==> config.mk <==
export PLATFORM = ihp-sg13g2
export DESIGN_NAME = acp_mm2s_engine_flat
export DESIGN_NICKNAME = d
export VERILOG_FILES = /design/src/rtl/acp_mm2s_engine_if.sv /design/src/rtl/acp_mm2s_engine.sv /design/src/flat_wrapper.sv
export SDC_FILE = /design/constraint.sdc
export NUM_CORES = 1
export LEC_CHECK = 0
export BUFFER_PORTS_ARGS = -buffer_cell sg13g2_buf_2
export CAP_MARGIN = 25
export CORE_MARGIN = 25
export CORE_UTILIZATION = 50
export DETAILED_ROUTE_END_ITERATION = 8
export HOLD_SLACK_MARGIN = 0.05
export PLACE_DENSITY = 0.91
export SLEW_MARGIN = 20
export SYNTH_ARGS = -nofsm -noshare
export SYNTH_HDL_FRONTEND = slang
export SYNTH_SLANG_ARGS = --single-unit
==> constraint.sdc <==
create_clock -name clk -period 2.25 [get_ports clk]
set_input_delay 0.225 -clock clk [delete_from_list [all_inputs] [get_ports clk]]
set_output_delay 0.225 -clock clk [all_outputs]
set_load 0.05 [all_outputs]
==> src/rtl/acp_mm2s_engine_if.sv <==
// Bus bundle for acp_mm2s_engine: command/status streams, ACP read channels and the data stream.
// "master" is the engine's view; "slave" is the surrounding system's view.
interface acp_mm2s_engine_if #(
  parameter int AW = 32,
  parameter int DW = 64
);
  logic [71:0]     S_AXIS_CMD_TDATA;
  logic            S_AXIS_CMD_TVALID;
  logic            S_AXIS_CMD_TREADY;

  logic [7:0]      M_AXIS_STS_TDATA;
  logic            M_AXIS_STS_TVALID;
  logic            M_AXIS_STS_TREADY;

  logic [AW-1:0]   M_AXI_ARADDR;
  logic [7:0]      M_AXI_ARLEN;
  logic [2:0]      M_AXI_ARSIZE;
  logic [1:0]      M_AXI_ARBURST;
  logic [2:0]      M_AXI_ARPROT;
  logic [3:0]      M_AXI_ARCACHE;
  logic            M_AXI_ARVALID;
  logic            M_AXI_ARREADY;

  logic [DW-1:0]   M_AXI_RDATA;
  logic [1:0]      M_AXI_RRESP;
  logic            M_AXI_RLAST;
  logic            M_AXI_RVALID;
  logic            M_AXI_RREADY;

  logic [DW-1:0]   M_AXIS_TDATA;
  logic [DW/8-1:0] M_AXIS_TKEEP;
  logic            M_AXIS_TLAST;
  logic            M_AXIS_TVALID;
  logic            M_AXIS_TREADY;

  modport master (
    input  S_AXIS_CMD_TDATA, S_AXIS_CMD_TVALID,
    output S_AXIS_CMD_TREADY,
    output M_AXIS_STS_TDATA, M_AXIS_STS_TVALID,
    input  M_AXIS_STS_TREADY,
    output M_AXI_ARADDR, M_AXI_ARLEN, M_AXI_ARSIZE, M_AXI_ARBURST,
    output M_AXI_ARPROT, M_AXI_ARCACHE, M_AXI_ARVALID,
    input  M_AXI_ARREADY,
    input  M_AXI_RDATA, M_AXI_RRESP, M_AXI_RLAST, M_AXI_RVALID,
    output M_AXI_RREADY,
    output M_AXIS_TDATA, M_AXIS_TKEEP, M_AXIS_TLAST, M_AXIS_TVALID,
    input  M_AXIS_TREADY
  );

  modport slave (
    output S_AXIS_CMD_TDATA, S_AXIS_CMD_TVALID,
    input  S_AXIS_CMD_TREADY,
    input  M_AXIS_STS_TDATA, M_AXIS_STS_TVALID,
    output M_AXIS_STS_TREADY,
    input  M_AXI_ARADDR, M_AXI_ARLEN, M_AXI_ARSIZE, M_AXI_ARBURST,
    input  M_AXI_ARPROT, M_AXI_ARCACHE, M_AXI_ARVALID,
    output M_AXI_ARREADY,
    output M_AXI_RDATA, M_AXI_RRESP, M_AXI_RLAST, M_AXI_RVALID,
    input  M_AXI_RREADY,
    input  M_AXIS_TDATA, M_AXIS_TKEEP, M_AXIS_TLAST, M_AXIS_TVALID,
    output M_AXIS_TREADY
  );
endinterface

==> src/rtl/acp_mm2s_engine.sv <==
// MM2S command executor: splits each command into 4KB-safe ACP read bursts (one outstanding),
// passes R data straight through to the stream with zero latency, then returns one status byte.
module acp_mm2s_engine #(
  parameter int         C_M_AXI_ADDR_WIDTH = 32,
  parameter int         C_M_AXI_DATA_WIDTH = 64,
  parameter int         C_MAX_BURST        = 16,
  parameter logic [2:0] C_PROT             = 3'b010,
  parameter logic [3:0] C_CACHE            = 4'b1111
) (
  input  logic               clk,
  input  logic               rst,
  acp_mm2s_engine_if.master  bus
);
  localparam int AW = C_M_AXI_ADDR_WIDTH;
  localparam int DW = C_M_AXI_DATA_WIDTH;
  localparam logic [19:0] MAX_BEATS = 20'(C_MAX_BURST);

  localparam logic [1:0] S_IDLE   = 2'd0;
  localparam logic [1:0] S_ADDR   = 2'd1;
  localparam logic [1:0] S_DATA   = 2'd2;
  localparam logic [1:0] S_STATUS = 2'd3;

  logic [1:0]    state_q,  state_d;
  logic [AW-1:0] araddr_q, araddr_d;
  logic [7:0]    arlen_q,  arlen_d;
  logic [19:0]   rem_q,    rem_d;
  logic [3:0]    tag_q,    tag_d;
  logic          eof_q,    eof_d;
  logic          interr_q, interr_d;
  logic          slverr_q, slverr_d;
  logic          decerr_q, decerr_d;

  logic [22:0]   cmd_btt;
  logic [AW-1:0] cmd_saddr;
  logic          cmd_bad;
  logic [8:0]    first_beats;
  logic [8:0]    next_beats;
  logic [8:0]    cur_beats;
  logic          beat_hs;
  logic          err_seen;
  logic          unused_cmd_bits;

  // Beats for the next burst: limited by what is left, the burst cap and the next 4KB page edge.
  function automatic logic [8:0] burst_beats(input logic [AW-1:0] addr, input logic [19:0] rem);
    logic [9:0]  to_page;
    logic [19:0] n;
    to_page = 10'd512 - {1'b0, addr[11:3]};
    n = rem;
    if (n > MAX_BEATS)           n = MAX_BEATS;
    if (n > {10'd0, to_page})    n = {10'd0, to_page};
    return n[8:0];
  endfunction

  assign cmd_btt     = bus.S_AXIS_CMD_TDATA[22:0];
  assign cmd_saddr   = AW'(bus.S_AXIS_CMD_TDATA[63:32]);
  assign cmd_bad     = (cmd_btt == 23'd0) || (cmd_saddr[2:0] != 3'd0) || (cmd_btt[2:0] != 3'd0);
  assign first_beats = burst_beats(cmd_saddr, cmd_btt[22:3]);
  assign next_beats  = burst_beats(araddr_q, rem_q);
  assign cur_beats   = {1'b0, arlen_q} + 9'd1;

  assign beat_hs  = (state_q == S_DATA) && bus.M_AXI_RVALID && bus.M_AXIS_TREADY;
  // The error on the beat being presented counts, so a failing last beat still ends the command.
  assign err_seen = slverr_q || decerr_q || (bus.M_AXI_RVALID && bus.M_AXI_RRESP[1]);

  assign unused_cmd_bits = &{1'b0, bus.S_AXIS_CMD_TDATA[71:68], bus.S_AXIS_CMD_TDATA[31],
                             bus.S_AXIS_CMD_TDATA[29:23]};

  always_comb begin
    state_d  = state_q;
    araddr_d = araddr_q;
    arlen_d  = arlen_q;
    rem_d    = rem_q;
    tag_d    = tag_q;
    eof_d    = eof_q;
    interr_d = interr_q;
    slverr_d = slverr_q;
    decerr_d = decerr_q;
    case (state_q)
      S_IDLE: begin
        if (bus.S_AXIS_CMD_TVALID) begin
          tag_d    = bus.S_AXIS_CMD_TDATA[67:64];
          eof_d    = bus.S_AXIS_CMD_TDATA[30];
          rem_d    = cmd_btt[22:3];
          araddr_d = cmd_saddr;
          arlen_d  = 8'(first_beats - 9'd1);
          interr_d = cmd_bad;
          slverr_d = 1'b0;
          decerr_d = 1'b0;
          state_d  = cmd_bad ? S_STATUS : S_ADDR;
        end
      end
      S_ADDR: begin
        if (bus.M_AXI_ARREADY) begin
          araddr_d = araddr_q + AW'({cur_beats, 3'b000});
          rem_d    = rem_q - {11'd0, cur_beats};
          state_d  = S_DATA;
        end
      end
      S_DATA: begin
        if (beat_hs) begin
          if (bus.M_AXI_RRESP == 2'b10) slverr_d = 1'b1;
          if (bus.M_AXI_RRESP == 2'b11) decerr_d = 1'b1;
          if (bus.M_AXI_RLAST) begin
            if ((rem_q == 20'd0) || err_seen) begin
              state_d = S_STATUS;
            end else begin
              arlen_d = 8'(next_beats - 9'd1);
              state_d = S_ADDR;
            end
          end
        end
      end
      S_STATUS: begin
        if (bus.M_AXIS_STS_TREADY) state_d = S_IDLE;
      end
      default: state_d = S_IDLE;
    endcase
  end

  always_ff @(posedge clk or posedge rst) begin
    if (rst) begin
      state_q  <= S_IDLE;
      araddr_q <= '0;
      arlen_q  <= '0;
      rem_q    <= '0;
      tag_q    <= '0;
      eof_q    <= 1'b0;
      interr_q <= 1'b0;
      slverr_q <= 1'b0;
      decerr_q <= 1'b0;
    end else begin
      state_q  <= state_d;
      araddr_q <= araddr_d;
      arlen_q  <= arlen_d;
      rem_q    <= rem_d;
      tag_q    <= tag_d;
      eof_q    <= eof_d;
      interr_q <= interr_d;
      slverr_q <= slverr_d;
      decerr_q <= decerr_d;
    end
  end

  // Ready is masked by rst so nothing is advertised while reset is held.
  assign bus.S_AXIS_CMD_TREADY = (state_q == S_IDLE) && !rst;

  assign bus.M_AXIS_STS_TVALID = (state_q == S_STATUS);
  assign bus.M_AXIS_STS_TDATA  = (state_q == S_STATUS) ?
      {!(interr_q || slverr_q || decerr_q), slverr_q, decerr_q, interr_q, tag_q} : 8'h00;

  assign bus.M_AXI_ARVALID = (state_q == S_ADDR);
  assign bus.M_AXI_ARADDR  = araddr_q;
  assign bus.M_AXI_ARLEN   = arlen_q;
  assign bus.M_AXI_ARSIZE  = 3'b011;
  assign bus.M_AXI_ARBURST = 2'b01;
  assign bus.M_AXI_ARPROT  = C_PROT;
  assign bus.M_AXI_ARCACHE = C_CACHE;

  assign bus.M_AXI_RREADY  = (state_q == S_DATA) && bus.M_AXIS_TREADY;
  assign bus.M_AXIS_TVALID = (state_q == S_DATA) && bus.M_AXI_RVALID;
  assign bus.M_AXIS_TDATA  = (state_q == S_DATA) ? bus.M_AXI_RDATA : {DW{1'b0}};
  assign bus.M_AXIS_TKEEP  = {(DW/8){1'b1}};
  assign bus.M_AXIS_TLAST  = (state_q == S_DATA) && bus.M_AXI_RVALID && bus.M_AXI_RLAST &&
                             eof_q && ((rem_q == 20'd0) || err_seen);
endmodule

==> src/flat_wrapper.sv <==
// flat-port wrapper written by rule: the top's interface ports become plain ports
module acp_mm2s_engine_flat 
#(
  parameter int         C_M_AXI_ADDR_WIDTH = 32,
  parameter int         C_M_AXI_DATA_WIDTH = 64,
  parameter int         C_MAX_BURST        = 16,
  parameter logic [2:0] C_PROT             = 3'b010,
  parameter logic [3:0] C_CACHE            = 4'b1111
)
  (clk, rst, bus_S_AXIS_CMD_TDATA, bus_S_AXIS_CMD_TVALID, bus_S_AXIS_CMD_TREADY, bus_M_AXIS_STS_TDATA, bus_M_AXIS_STS_TVALID, bus_M_AXIS_STS_TREADY, bus_M_AXI_ARADDR, bus_M_AXI_ARLEN, bus_M_AXI_ARSIZE, bus_M_AXI_ARBURST, bus_M_AXI_ARPROT, bus_M_AXI_ARCACHE, bus_M_AXI_ARVALID, bus_M_AXI_ARREADY, bus_M_AXI_RDATA, bus_M_AXI_RRESP, bus_M_AXI_RLAST, bus_M_AXI_RVALID, bus_M_AXI_RREADY, bus_M_AXIS_TDATA, bus_M_AXIS_TKEEP, bus_M_AXIS_TLAST, bus_M_AXIS_TVALID, bus_M_AXIS_TREADY);
  acp_mm2s_engine_if bus_i ();
  input  logic clk;
  input  logic rst;
  input wire logic [$bits(bus_i.S_AXIS_CMD_TDATA)-1:0] bus_S_AXIS_CMD_TDATA;
  input wire logic [$bits(bus_i.S_AXIS_CMD_TVALID)-1:0] bus_S_AXIS_CMD_TVALID;
  output wire logic [$bits(bus_i.S_AXIS_CMD_TREADY)-1:0] bus_S_AXIS_CMD_TREADY;
  output wire logic [$bits(bus_i.M_AXIS_STS_TDATA)-1:0] bus_M_AXIS_STS_TDATA;
  output wire logic [$bits(bus_i.M_AXIS_STS_TVALID)-1:0] bus_M_AXIS_STS_TVALID;
  input wire logic [$bits(bus_i.M_AXIS_STS_TREADY)-1:0] bus_M_AXIS_STS_TREADY;
  output wire logic [$bits(bus_i.M_AXI_ARADDR)-1:0] bus_M_AXI_ARADDR;
  output wire logic [$bits(bus_i.M_AXI_ARLEN)-1:0] bus_M_AXI_ARLEN;
  output wire logic [$bits(bus_i.M_AXI_ARSIZE)-1:0] bus_M_AXI_ARSIZE;
  output wire logic [$bits(bus_i.M_AXI_ARBURST)-1:0] bus_M_AXI_ARBURST;
  output wire logic [$bits(bus_i.M_AXI_ARPROT)-1:0] bus_M_AXI_ARPROT;
  output wire logic [$bits(bus_i.M_AXI_ARCACHE)-1:0] bus_M_AXI_ARCACHE;
  output wire logic [$bits(bus_i.M_AXI_ARVALID)-1:0] bus_M_AXI_ARVALID;
  input wire logic [$bits(bus_i.M_AXI_ARREADY)-1:0] bus_M_AXI_ARREADY;
  input wire logic [$bits(bus_i.M_AXI_RDATA)-1:0] bus_M_AXI_RDATA;
  input wire logic [$bits(bus_i.M_AXI_RRESP)-1:0] bus_M_AXI_RRESP;
  input wire logic [$bits(bus_i.M_AXI_RLAST)-1:0] bus_M_AXI_RLAST;
  input wire logic [$bits(bus_i.M_AXI_RVALID)-1:0] bus_M_AXI_RVALID;
  output wire logic [$bits(bus_i.M_AXI_RREADY)-1:0] bus_M_AXI_RREADY;
  output wire logic [$bits(bus_i.M_AXIS_TDATA)-1:0] bus_M_AXIS_TDATA;
  output wire logic [$bits(bus_i.M_AXIS_TKEEP)-1:0] bus_M_AXIS_TKEEP;
  output wire logic [$bits(bus_i.M_AXIS_TLAST)-1:0] bus_M_AXIS_TLAST;
  output wire logic [$bits(bus_i.M_AXIS_TVALID)-1:0] bus_M_AXIS_TVALID;
  input wire logic [$bits(bus_i.M_AXIS_TREADY)-1:0] bus_M_AXIS_TREADY;
  assign bus_i.S_AXIS_CMD_TDATA = bus_S_AXIS_CMD_TDATA;
  assign bus_i.S_AXIS_CMD_TVALID = bus_S_AXIS_CMD_TVALID;
  assign bus_S_AXIS_CMD_TREADY = bus_i.S_AXIS_CMD_TREADY;
  assign bus_M_AXIS_STS_TDATA = bus_i.M_AXIS_STS_TDATA;
  assign bus_M_AXIS_STS_TVALID = bus_i.M_AXIS_STS_TVALID;
  assign bus_i.M_AXIS_STS_TREADY = bus_M_AXIS_STS_TREADY;
  assign bus_M_AXI_ARADDR = bus_i.M_AXI_ARADDR;
  assign bus_M_AXI_ARLEN = bus_i.M_AXI_ARLEN;
  assign bus_M_AXI_ARSIZE = bus_i.M_AXI_ARSIZE;
  assign bus_M_AXI_ARBURST = bus_i.M_AXI_ARBURST;
  assign bus_M_AXI_ARPROT = bus_i.M_AXI_ARPROT;
  assign bus_M_AXI_ARCACHE = bus_i.M_AXI_ARCACHE;
  assign bus_M_AXI_ARVALID = bus_i.M_AXI_ARVALID;
  assign bus_i.M_AXI_ARREADY = bus_M_AXI_ARREADY;
  assign bus_i.M_AXI_RDATA = bus_M_AXI_RDATA;
  assign bus_i.M_AXI_RRESP = bus_M_AXI_RRESP;
  assign bus_i.M_AXI_RLAST = bus_M_AXI_RLAST;
  assign bus_i.M_AXI_RVALID = bus_M_AXI_RVALID;
  assign bus_M_AXI_RREADY = bus_i.M_AXI_RREADY;
  assign bus_M_AXIS_TDATA = bus_i.M_AXIS_TDATA;
  assign bus_M_AXIS_TKEEP = bus_i.M_AXIS_TKEEP;
  assign bus_M_AXIS_TLAST = bus_i.M_AXIS_TLAST;
  assign bus_M_AXIS_TVALID = bus_i.M_AXIS_TVALID;
  assign bus_i.M_AXIS_TREADY = bus_M_AXIS_TREADY;
  acp_mm2s_engine #(.C_M_AXI_ADDR_WIDTH(C_M_AXI_ADDR_WIDTH), .C_M_AXI_DATA_WIDTH(C_M_AXI_DATA_WIDTH), .C_MAX_BURST(C_MAX_BURST), .C_PROT(C_PROT), .C_CACHE(C_CACHE)) u_core (.clk(clk), .rst(rst), .bus(bus_i));
endmodule
==> ihp-sg13g2_excerpts/config.mk <==
# Excerpt of ihp-sg13g2/config.mk
# A value set with ?= is a default, which the design's own settings replace.
export DONT_USE_CELLS += \
sg13g2_lgcp_1 \
sg13g2_sighold \
sg13g2_slgcp_1 \
sg13g2_dfrbp_2
export MIN_ROUTING_LAYER    ?= Metal2
export MAX_ROUTING_LAYER    ?= Metal5
==> ihp-sg13g2_excerpts/tech.lef <==
# Excerpt of ihp-sg13g2/lef/sg13g2_tech.lef
LAYER Metal2
  TYPE ROUTING ;
  DIRECTION VERTICAL ;
  PITCH 0.48 ;
  WIDTH 0.20 ;
END Metal2
LAYER Metal3
  TYPE ROUTING ;
  DIRECTION HORIZONTAL ;
  PITCH 0.42 ;
  WIDTH 0.20 ;
END Metal3
LAYER Metal4
  TYPE ROUTING ;
  DIRECTION VERTICAL ;
  PITCH 0.48 ;
  WIDTH 0.20 ;
END Metal4
LAYER Metal5
  TYPE ROUTING ;
  DIRECTION HORIZONTAL ;
  PITCH 0.42 ;
  WIDTH 0.20 ;
END Metal5
# Excerpt of ihp-sg13g2/lef/sg13g2_stdcell.lef
SITE CoreSite
  CLASS CORE ;
  SIZE 0.48 BY 3.78 ;
END CoreSite
==> ihp-sg13g2_excerpts/setRC.tcl <==
# Excerpt of ihp-sg13g2/setRC.tcl
# Resistance in kohm and capacitance in pF, per um of wire. Final timing uses extracted values instead.
set_layer_rc -layer Metal2 -resistance 2.53519E-03 -capacitance 1.69121E-04
set_layer_rc -layer Metal3 -resistance 1.54329E-03 -capacitance 1.82832E-04
set_layer_rc -layer Metal4 -resistance 6.31424E-04 -capacitance 1.66454E-04
set_layer_rc -layer Metal5 -resistance 6.84051E-04 -capacitance 8.57431E-05
set_wire_rc -signal -resistance 2.07259E-03 -capacitance 1.73072E-04
set_wire_rc -clock -resistance 2.48603E-03 -capacitance 1.44812E-04
==> ihp-sg13g2_excerpts/cells.lib <==
/* An excerpt, not the whole library; the values are those that the flow read. Cells: for some kinds
   of gate, the type with the most instances after synthesis. It also covers part of the worst setup
   path after synthesis. Delay tables are given for some arcs of that path, cut to the rows and
   columns near its slews and loads. Everything else is left out. */
/* ihp-sg13g2/lib/sg13g2_stdcell_typ_1p20V_25C.lib */
library (sg13g2_stdcell_typ_1p20V_25C) {
  delay_model : table_lookup;
  capacitive_load_unit (1,pf);
  leakage_power_unit : "1pW";
  time_unit : "1ns";
  voltage_unit : "1V";
  nom_temperature : 25;
  nom_voltage : 1.2;
  operating_conditions (sg13g2_stdcell_typ_1p20V_25C) {
    process : 1;
    temperature : 25;
    voltage : 1.2;
  }
  lu_table_template (TIMING_DELAY_7x7ds1) {
    variable_1 : input_net_transition;
    variable_2 : total_output_net_capacitance;
  }
  cell (sg13g2_and2_1) {
    area : 9.072;
    cell_leakage_power : 137.61;
    pin (X) {
      direction : "output";
      function : "(A*B)";
    }
    pin (A) {
      direction : "input";
      capacitance : 0.00254256;
    }
    pin (B) {
      direction : "input";
      capacitance : 0.00253612;
    }
  }
  cell (sg13g2_and3_1) {
    area : 12.7008;
    pin (X) {
      direction : "output";
      function : "(A*B*C)";
      timing () {
        related_pin : "C";
        timing_sense : positive_unate;
        timing_type : combinational;
        cell_rise (TIMING_DELAY_7x7ds1) {
          index_1 ("0.0186, 0.0966, 0.174");
          index_2 ("0.001, 0.0234");
          values ( \
            "0.102966, 0.178324", \
            "0.132, 0.208011", \
            "0.152779, 0.230248" \
          );
        }
      }
    }
    pin (A) {
      direction : "input";
      capacitance : 0.00253572;
    }
    pin (B) {
      direction : "input";
      capacitance : 0.00251441;
    }
    pin (C) {
      direction : "input";
      capacitance : 0.00252248;
    }
  }
  cell (sg13g2_buf_1) {
    area : 7.2576;
    cell_leakage_power : 110.317;
    pin (X) {
      direction : "output";
      function : "A";
    }
    pin (A) {
      direction : "input";
      capacitance : 0.00226339;
    }
  }
  cell (sg13g2_buf_2) {
    area : 9.072;
    pin (X) {
      direction : "output";
      function : "A";
      timing () {
        related_pin : "A";
        timing_sense : positive_unate;
        timing_type : combinational;
        cell_rise (TIMING_DELAY_7x7ds1) {
          index_1 ("0.0186, 0.0966");
          index_2 ("0.001, 0.0468");
          values ( \
            "0.0560683, 0.126202", \
            "0.0935084, 0.164723" \
          );
        }
      }
    }
    pin (A) {
      direction : "input";
      capacitance : 0.00261926;
    }
  }
  cell (sg13g2_dfrbpq_1) {
    area : 48.9888;
    cell_leakage_power : 510.516;
    pin (Q) {
      direction : "output";
      function : "IQ";
    }
    pin (CLK) {
      direction : "input";
      capacitance : 0.00276968;
    }
    pin (D) {
      direction : "input";
      capacitance : 0.00141962;
    }
    pin (RESET_B) {
      direction : "input";
      capacitance : 0.00508666;
    }
    ff (IQ,IQN) {
      clear : "RESET_B'";
      clocked_on : "CLK";
      next_state : "D";
    }
  }
  cell (sg13g2_nand2_1) {
    area : 7.2576;
    pin (Y) {
      direction : "output";
      function : "!(A*B)";
      timing () {
        related_pin : "B";
        timing_sense : negative_unate;
        timing_type : combinational;
        cell_fall (TIMING_DELAY_7x7ds1) {
          index_1 ("0.0186, 0.0966, 0.174");
          index_2 ("0.001, 0.0234");
          values ( \
            "0.0350609, 0.128175", \
            "0.0596944, 0.16506", \
            "0.0739712, 0.196359" \
          );
        }
      }
    }
    pin (A) {
      direction : "input";
      capacitance : 0.00288593;
    }
    pin (B) {
      direction : "input";
      capacitance : 0.00297812;
    }
  }
  cell (sg13g2_o21ai_1) {
    area : 9.072;
    cell_leakage_power : 126.64;
    pin (Y) {
      direction : "output";
      function : "!((A1+A2)*B1)";
    }
    pin (A1) {
      direction : "input";
      capacitance : 0.00337155;
    }
    pin (A2) {
      direction : "input";
      capacitance : 0.0033406;
    }
    pin (B1) {
      direction : "input";
      capacitance : 0.00320963;
    }
  }
  cell (sg13g2_or2_1) {
    area : 9.072;
    pin (X) {
      direction : "output";
      function : "(A+B)";
      timing () {
        related_pin : "B";
        timing_sense : positive_unate;
        timing_type : combinational;
        cell_fall (TIMING_DELAY_7x7ds1) {
          index_1 ("0.0186, 0.0966, 0.174");
          index_2 ("0.001, 0.0234");
          values ( \
            "0.0860163, 0.150795", \
            "0.117977, 0.183621", \
            "0.140645, 0.207804" \
          );
        }
      }
    }
    pin (A) {
      direction : "input";
      capacitance : 0.00246875;
    }
    pin (B) {
      direction : "input";
      capacitance : 0.00229712;
    }
  }
}
### Cells and area after synthesis, for the excerpt's cell types

Cells by type:

| cell | count | area (µm²) |
|---|---|---|
| and2_1 | 83 | 753.0 |
| o21ai_1 | 78 | 707.6 |
| buf_1 | 72 | 522.5 |
| dfrbpq_1 | 67 | 3282.2 |
| nand2_1 | 41 | 297.6 |
| or2_1 | 14 | 127.0 |
| buf_2 | 13 | 117.9 |
| and3_1 | 10 | 127.0 |
| other types (26) | 390 | 3965.4 |
| total | 768 | 9900.3 |

### Worst setup path after synthesis, arc by arc

OpenSTA, ideal clock, no wires.

| launch | value |
|---|---|
| path type | reg2reg |
| launch clock arrival | 0.0000 ns |

Arc by arc:

| cell | timing arc | edge in and out | input transition (ns) | fanout | load capacitance (pF) | arc delay (ns) | arrival at the output (ns) |
|---|---|---|---|---|---|---|---|
| dfrbpq_1 | CLK to Q | rise to rise | 0.0000 | 7 | 0.0671 | 0.3341 | 0.3341 |
| nand3_1 | A to Y | rise to fall | 0.2783 | 2 | 0.0060 | 0.1434 | 0.4775 |
| nor2_1 | B to Y | fall to rise | 0.1148 | 5 | 0.0148 | 0.1532 | 0.6306 |
| and3_1 | C to X | rise to rise | 0.1484 | 4 | 0.0113 | 0.1813 | 0.8119 |
| and3_1 | C to X | rise to rise | 0.0692 | 4 | 0.0108 | 0.1551 | 0.9670 |
| and3_1 | C to X | rise to rise | 0.0670 | 1 | 0.0027 | 0.1266 | 1.0936 |
| buf_2 | A to X | rise to rise | 0.0376 | 5 | 0.0147 | 0.0862 | 1.1798 |
| and3_1 | C to X | rise to rise | 0.0422 | 3 | 0.0092 | 0.1395 | 1.3194 |
| nand2_1 | B to Y | rise to fall | 0.0619 | 3 | 0.0081 | 0.0804 | 1.3997 |
| or2_1 | B to X | fall to fall | 0.0930 | 1 | 0.0022 | 0.1201 | 1.5199 |
| buf_1 | A to X | fall to fall | 0.0272 | 5 | 0.0144 | 0.0894 | 1.6092 |
| or4_1 | B to X | fall to fall | 0.0536 | 1 | 0.0025 | 0.1989 | 1.8082 |
| and3_1 | B to X | fall to fall | 0.0410 | 1 | 0.0014 | 0.0773 | 1.8855 |

| end of the path | value |
|---|---|
| arrival time | 1.8855 ns |
| required time | 2.1328 ns |
| setup slack | 0.2472 ns |

==> summary.txt <==
crit-path leading delay family -> compound AO/OA/AOI/OAI gates
Synth area leader -> dfrbpq_1
number of global-route vias before repair -> 6,356
element type at the critical path end -> flip-flop
Max Root-Sink Buffers -> 2
DRT iter0 DRCs -> 556
Port Buffers -> 251
P&R area growth vs syn -> 32.6%
Synth Flop Type -> dfrbpq_1
Critical Path RT -> 2.41 ns
Buf+Inv Stages, Crit Path -> 3
WL/cell -> 29.8 um
area of the multi-input gates -> 5740 um^2
Slew @ Worst Pin -> 0.385 ns
fill count -> 936
Finish-stage setup viols -> 0
Worst Path Arrival -> 2.23 ns
FF/Latch Area -> 3280 um^2
VDD IR max -> 7490 uV
status -> finished with violations
leakage -> 0.470 uW
DIE WIDTH -> 191 um
flop-to-flop setup slack -> 0.18 ns
Ys Warns -> 1
Max-Cap Viols -> 0
tap cells -> 0
initial antenna violation count -> 0
Critical Path Fanout Max -> 8
gr usage total -> 11.2%
min Tclk post-route -> 2.07 ns
Worst-Skew Late Latency -> 0.29 ns
total power -> 8950 uW
Initial Utilization -> 51.9%
relative slew slack -> 84.6%
row count -> 36
total gr overflow -> 0
Synth area leaders -> dfrbpq_1 (33%), and2_1 (7.6%), o21ai_1 (7.1%)
combinational share of power -> 51.4%
clock power share -> 17.3%
critical path startpoint category -> flip-flop
mapped cell area -> 9900 um^2
CORE AREA -> 19,100 um^2
clock transition time at the flip-flop clock pins of the worst setup and hold paths -> 0.03 ns
Worst path max stage delay -> 0.26 ns
antenna-violating nets left -> 0
Clock Sinks -> 67
CTS tree -> built
sw power -> 4010 uW
Die H -> 191 um
Final Wtd Congestion -> 0.672
DRC -> 0
crit-path cells -> buf_1 -> o21ai_1 -> a22oi_1 -> a21o_1 -> a21oi_1 -> nor3_1 -> a21o_1 -> nand3b_1 -> buf_4 -> nor3_1 -> buf_1 -> nand3b_1 -> nand4_1
Layout Skew -> 0.00442 ns
register area share after synthesis -> 33.2%
top-count cell post-synth -> and2_1
CP Class -> flip-flop to flip-flop
routed wire length -> 31.8 mm
worst hold path type -> input pin to flip-flop
DRT Pass-1 Iters -> 4
pwr/cell area -> 682 nW/um^2
Synth Instances -> 768
Ant. Diodes -> 0
Post-DP HPWL -> 26.5 mm
Final period util -> 92.0%
sequential group share of total power -> 31.3%
Switching Fraction -> 44.8%
maximum clock rate -> 0.483 GHz
vias -> 6,588
first-pass GRT wire length -> 46.3 mm
Int Power -> 4940 uW
Vias/cell -> 6.17
CP max stage cell -> dfrbpq_1
cts bufs inserted -> 17
largest net degree at the start of global routing -> 17
failing checks -> fanout limit
depth of the CTS H-tree -> 4
layout net count -> 1,203
library cells used by synthesis -> 34
Yosys reg bits -> 67
Synth Area per Inst -> 12.9 um^2
Setup TNS -> 0 ns
final hold vios -> 0
Pins Over Slew Limit -> 0
proportion of layout cells with a drive suffix above 1 -> 26.5%
IO Pins -> 284
Die ar. -> 36,400 um^2
share of the synthesized area in the top cell type -> 33.2%
RSZ-0062 raised after global routing -> no
root buffer cell -> buf_8
max-fanout violation count -> 1
Synth top cells by count -> and2_1 (83), o21ai_1 (78), buf_1 (72)
-- cells by family (layout without fill, tap and decap cells) --
group | Yosys count | after routing | share of synthesized area, %
simple gates | 356 | 356 | 33.2
compound gates | 184 | 184 | 19.1
buf+inv | 126 | 408 | 9.00
mux | 17 | 17 | 3.12
other cells | 2 | 20 | 0.147
xor+xnor | 16 | 16 | 2.35
flops | 67 | 67 | 33.2
-- cells in the final DEF, fill, tap and decap left out, types with 9 or more instances in the layout --
cell type / instances
a21o_1: 16
and3_1: 10
a22oi_1: 23
nand4_1: 16
and2_1: 83
mux2_1: 17
a221oi_1: 21
nor3_1: 32
buf_2: 255
buf_1: 84
buf_16: 16
nor4_1: 14
xnor2_1: 9
dfrbpq_1: 67
inv_1: 51
o21ai_1: 78
or2_1: 14
nand2b_1: 10
nand2_1: 40
nor2_1: 62
nand3_1: 42
a21oi_1: 45
tiehi: 16
-- tightest hold or removal path: stages --
cell and delay (ns):
buf_2 0.06, inv_1 0.03, a21oi_1 0.05
-- final cells by class --
cell class	instances	share of cell area (%)
sequential	67	25.0
clock inverter	13	0.539
inverter	38	1.58
multi-input combinational	573	43.7
timing repair buffer	340	22.4
clock buffer	17	5.71
tie	20	1.11
-- per-layer routing --
layer	routed length, um	share of wire (%)	GRT usage (%)
Metal3	15900	50	19.3
Metal5	45	0.14	0
Metal2	14600	46	26.1
Metal4	1320	4.1	0.391
-- timing repair --
action,CTS,global route
resized for setup,0,3
hold buffers,0,0
setup endpoints to repair,0,15
setup buffers,0,1
-- through the flow --
stage	cell area [um^2]	hold WS (ns)	instances	utilization, %	setup WS, ns
after global routing	13100	0.0871	1068	68.8	0.0202
final	13100	0.100	1068	68.8	0.180
after floorplan	10000	0.269	786	-	0.247
after detailed placement	12300	0.283	1037	64.3	0.0964
after CTS	13100	0.0897	1067	68.6	0.100
after global placement	12300	0.284	1037	64.3	0.162
-- state kept, by name, summed over array words and instances (netlist names) --
name,count
u_core.eof_q,1
u_core.decerr_q,1
u_core.interr_q,1
u_core.rem_q,20
u_core.slverr_q,1
u_core.tag_q,4
u_core.bus.M_AXI_ARLEN,5
u_core.state_q,2
u_core.bus.M_AXI_ARADDR,32
-- path summary, 6_finish.rpt --
| path | depth (start not counted) | start | endpoint |
|---|---|---|---|
| max | 13 | u_core.bus.M_AXI_ARLEN[0] | u_core.bus.M_AXI_ARADDR[28] |
| min | 3 | bus_S_AXIS_CMD_TDATA[48] | u_core.bus.M_AXI_ARADDR[16] |
| max reg2reg | 13 | u_core.bus.M_AXI_ARLEN[0] | u_core.bus.M_AXI_ARADDR[28] |
| min reg2reg | 2 | u_core.slverr_q | u_core.slverr_q |
| max in group asynchronous | 4 | rst | u_core.rem_q[14] |
| min in group asynchronous | 2 | rst | u_core.state_q[0] |
-- power by group through the flow --
stage | combinational, uW | clock (uW) | sequential, uW
detailed placement | 4520 | 0 | 2800
floorplan | 2890 | 0 | 3120
CTS | 4550 | 1560 | 2790
global route | 4920 | 1610 | 2870
finish | 4600 | 1550 | 2800
global placement | 4420 | 0 | 2780
Note: power is estimated with default switching activity, not from simulation.
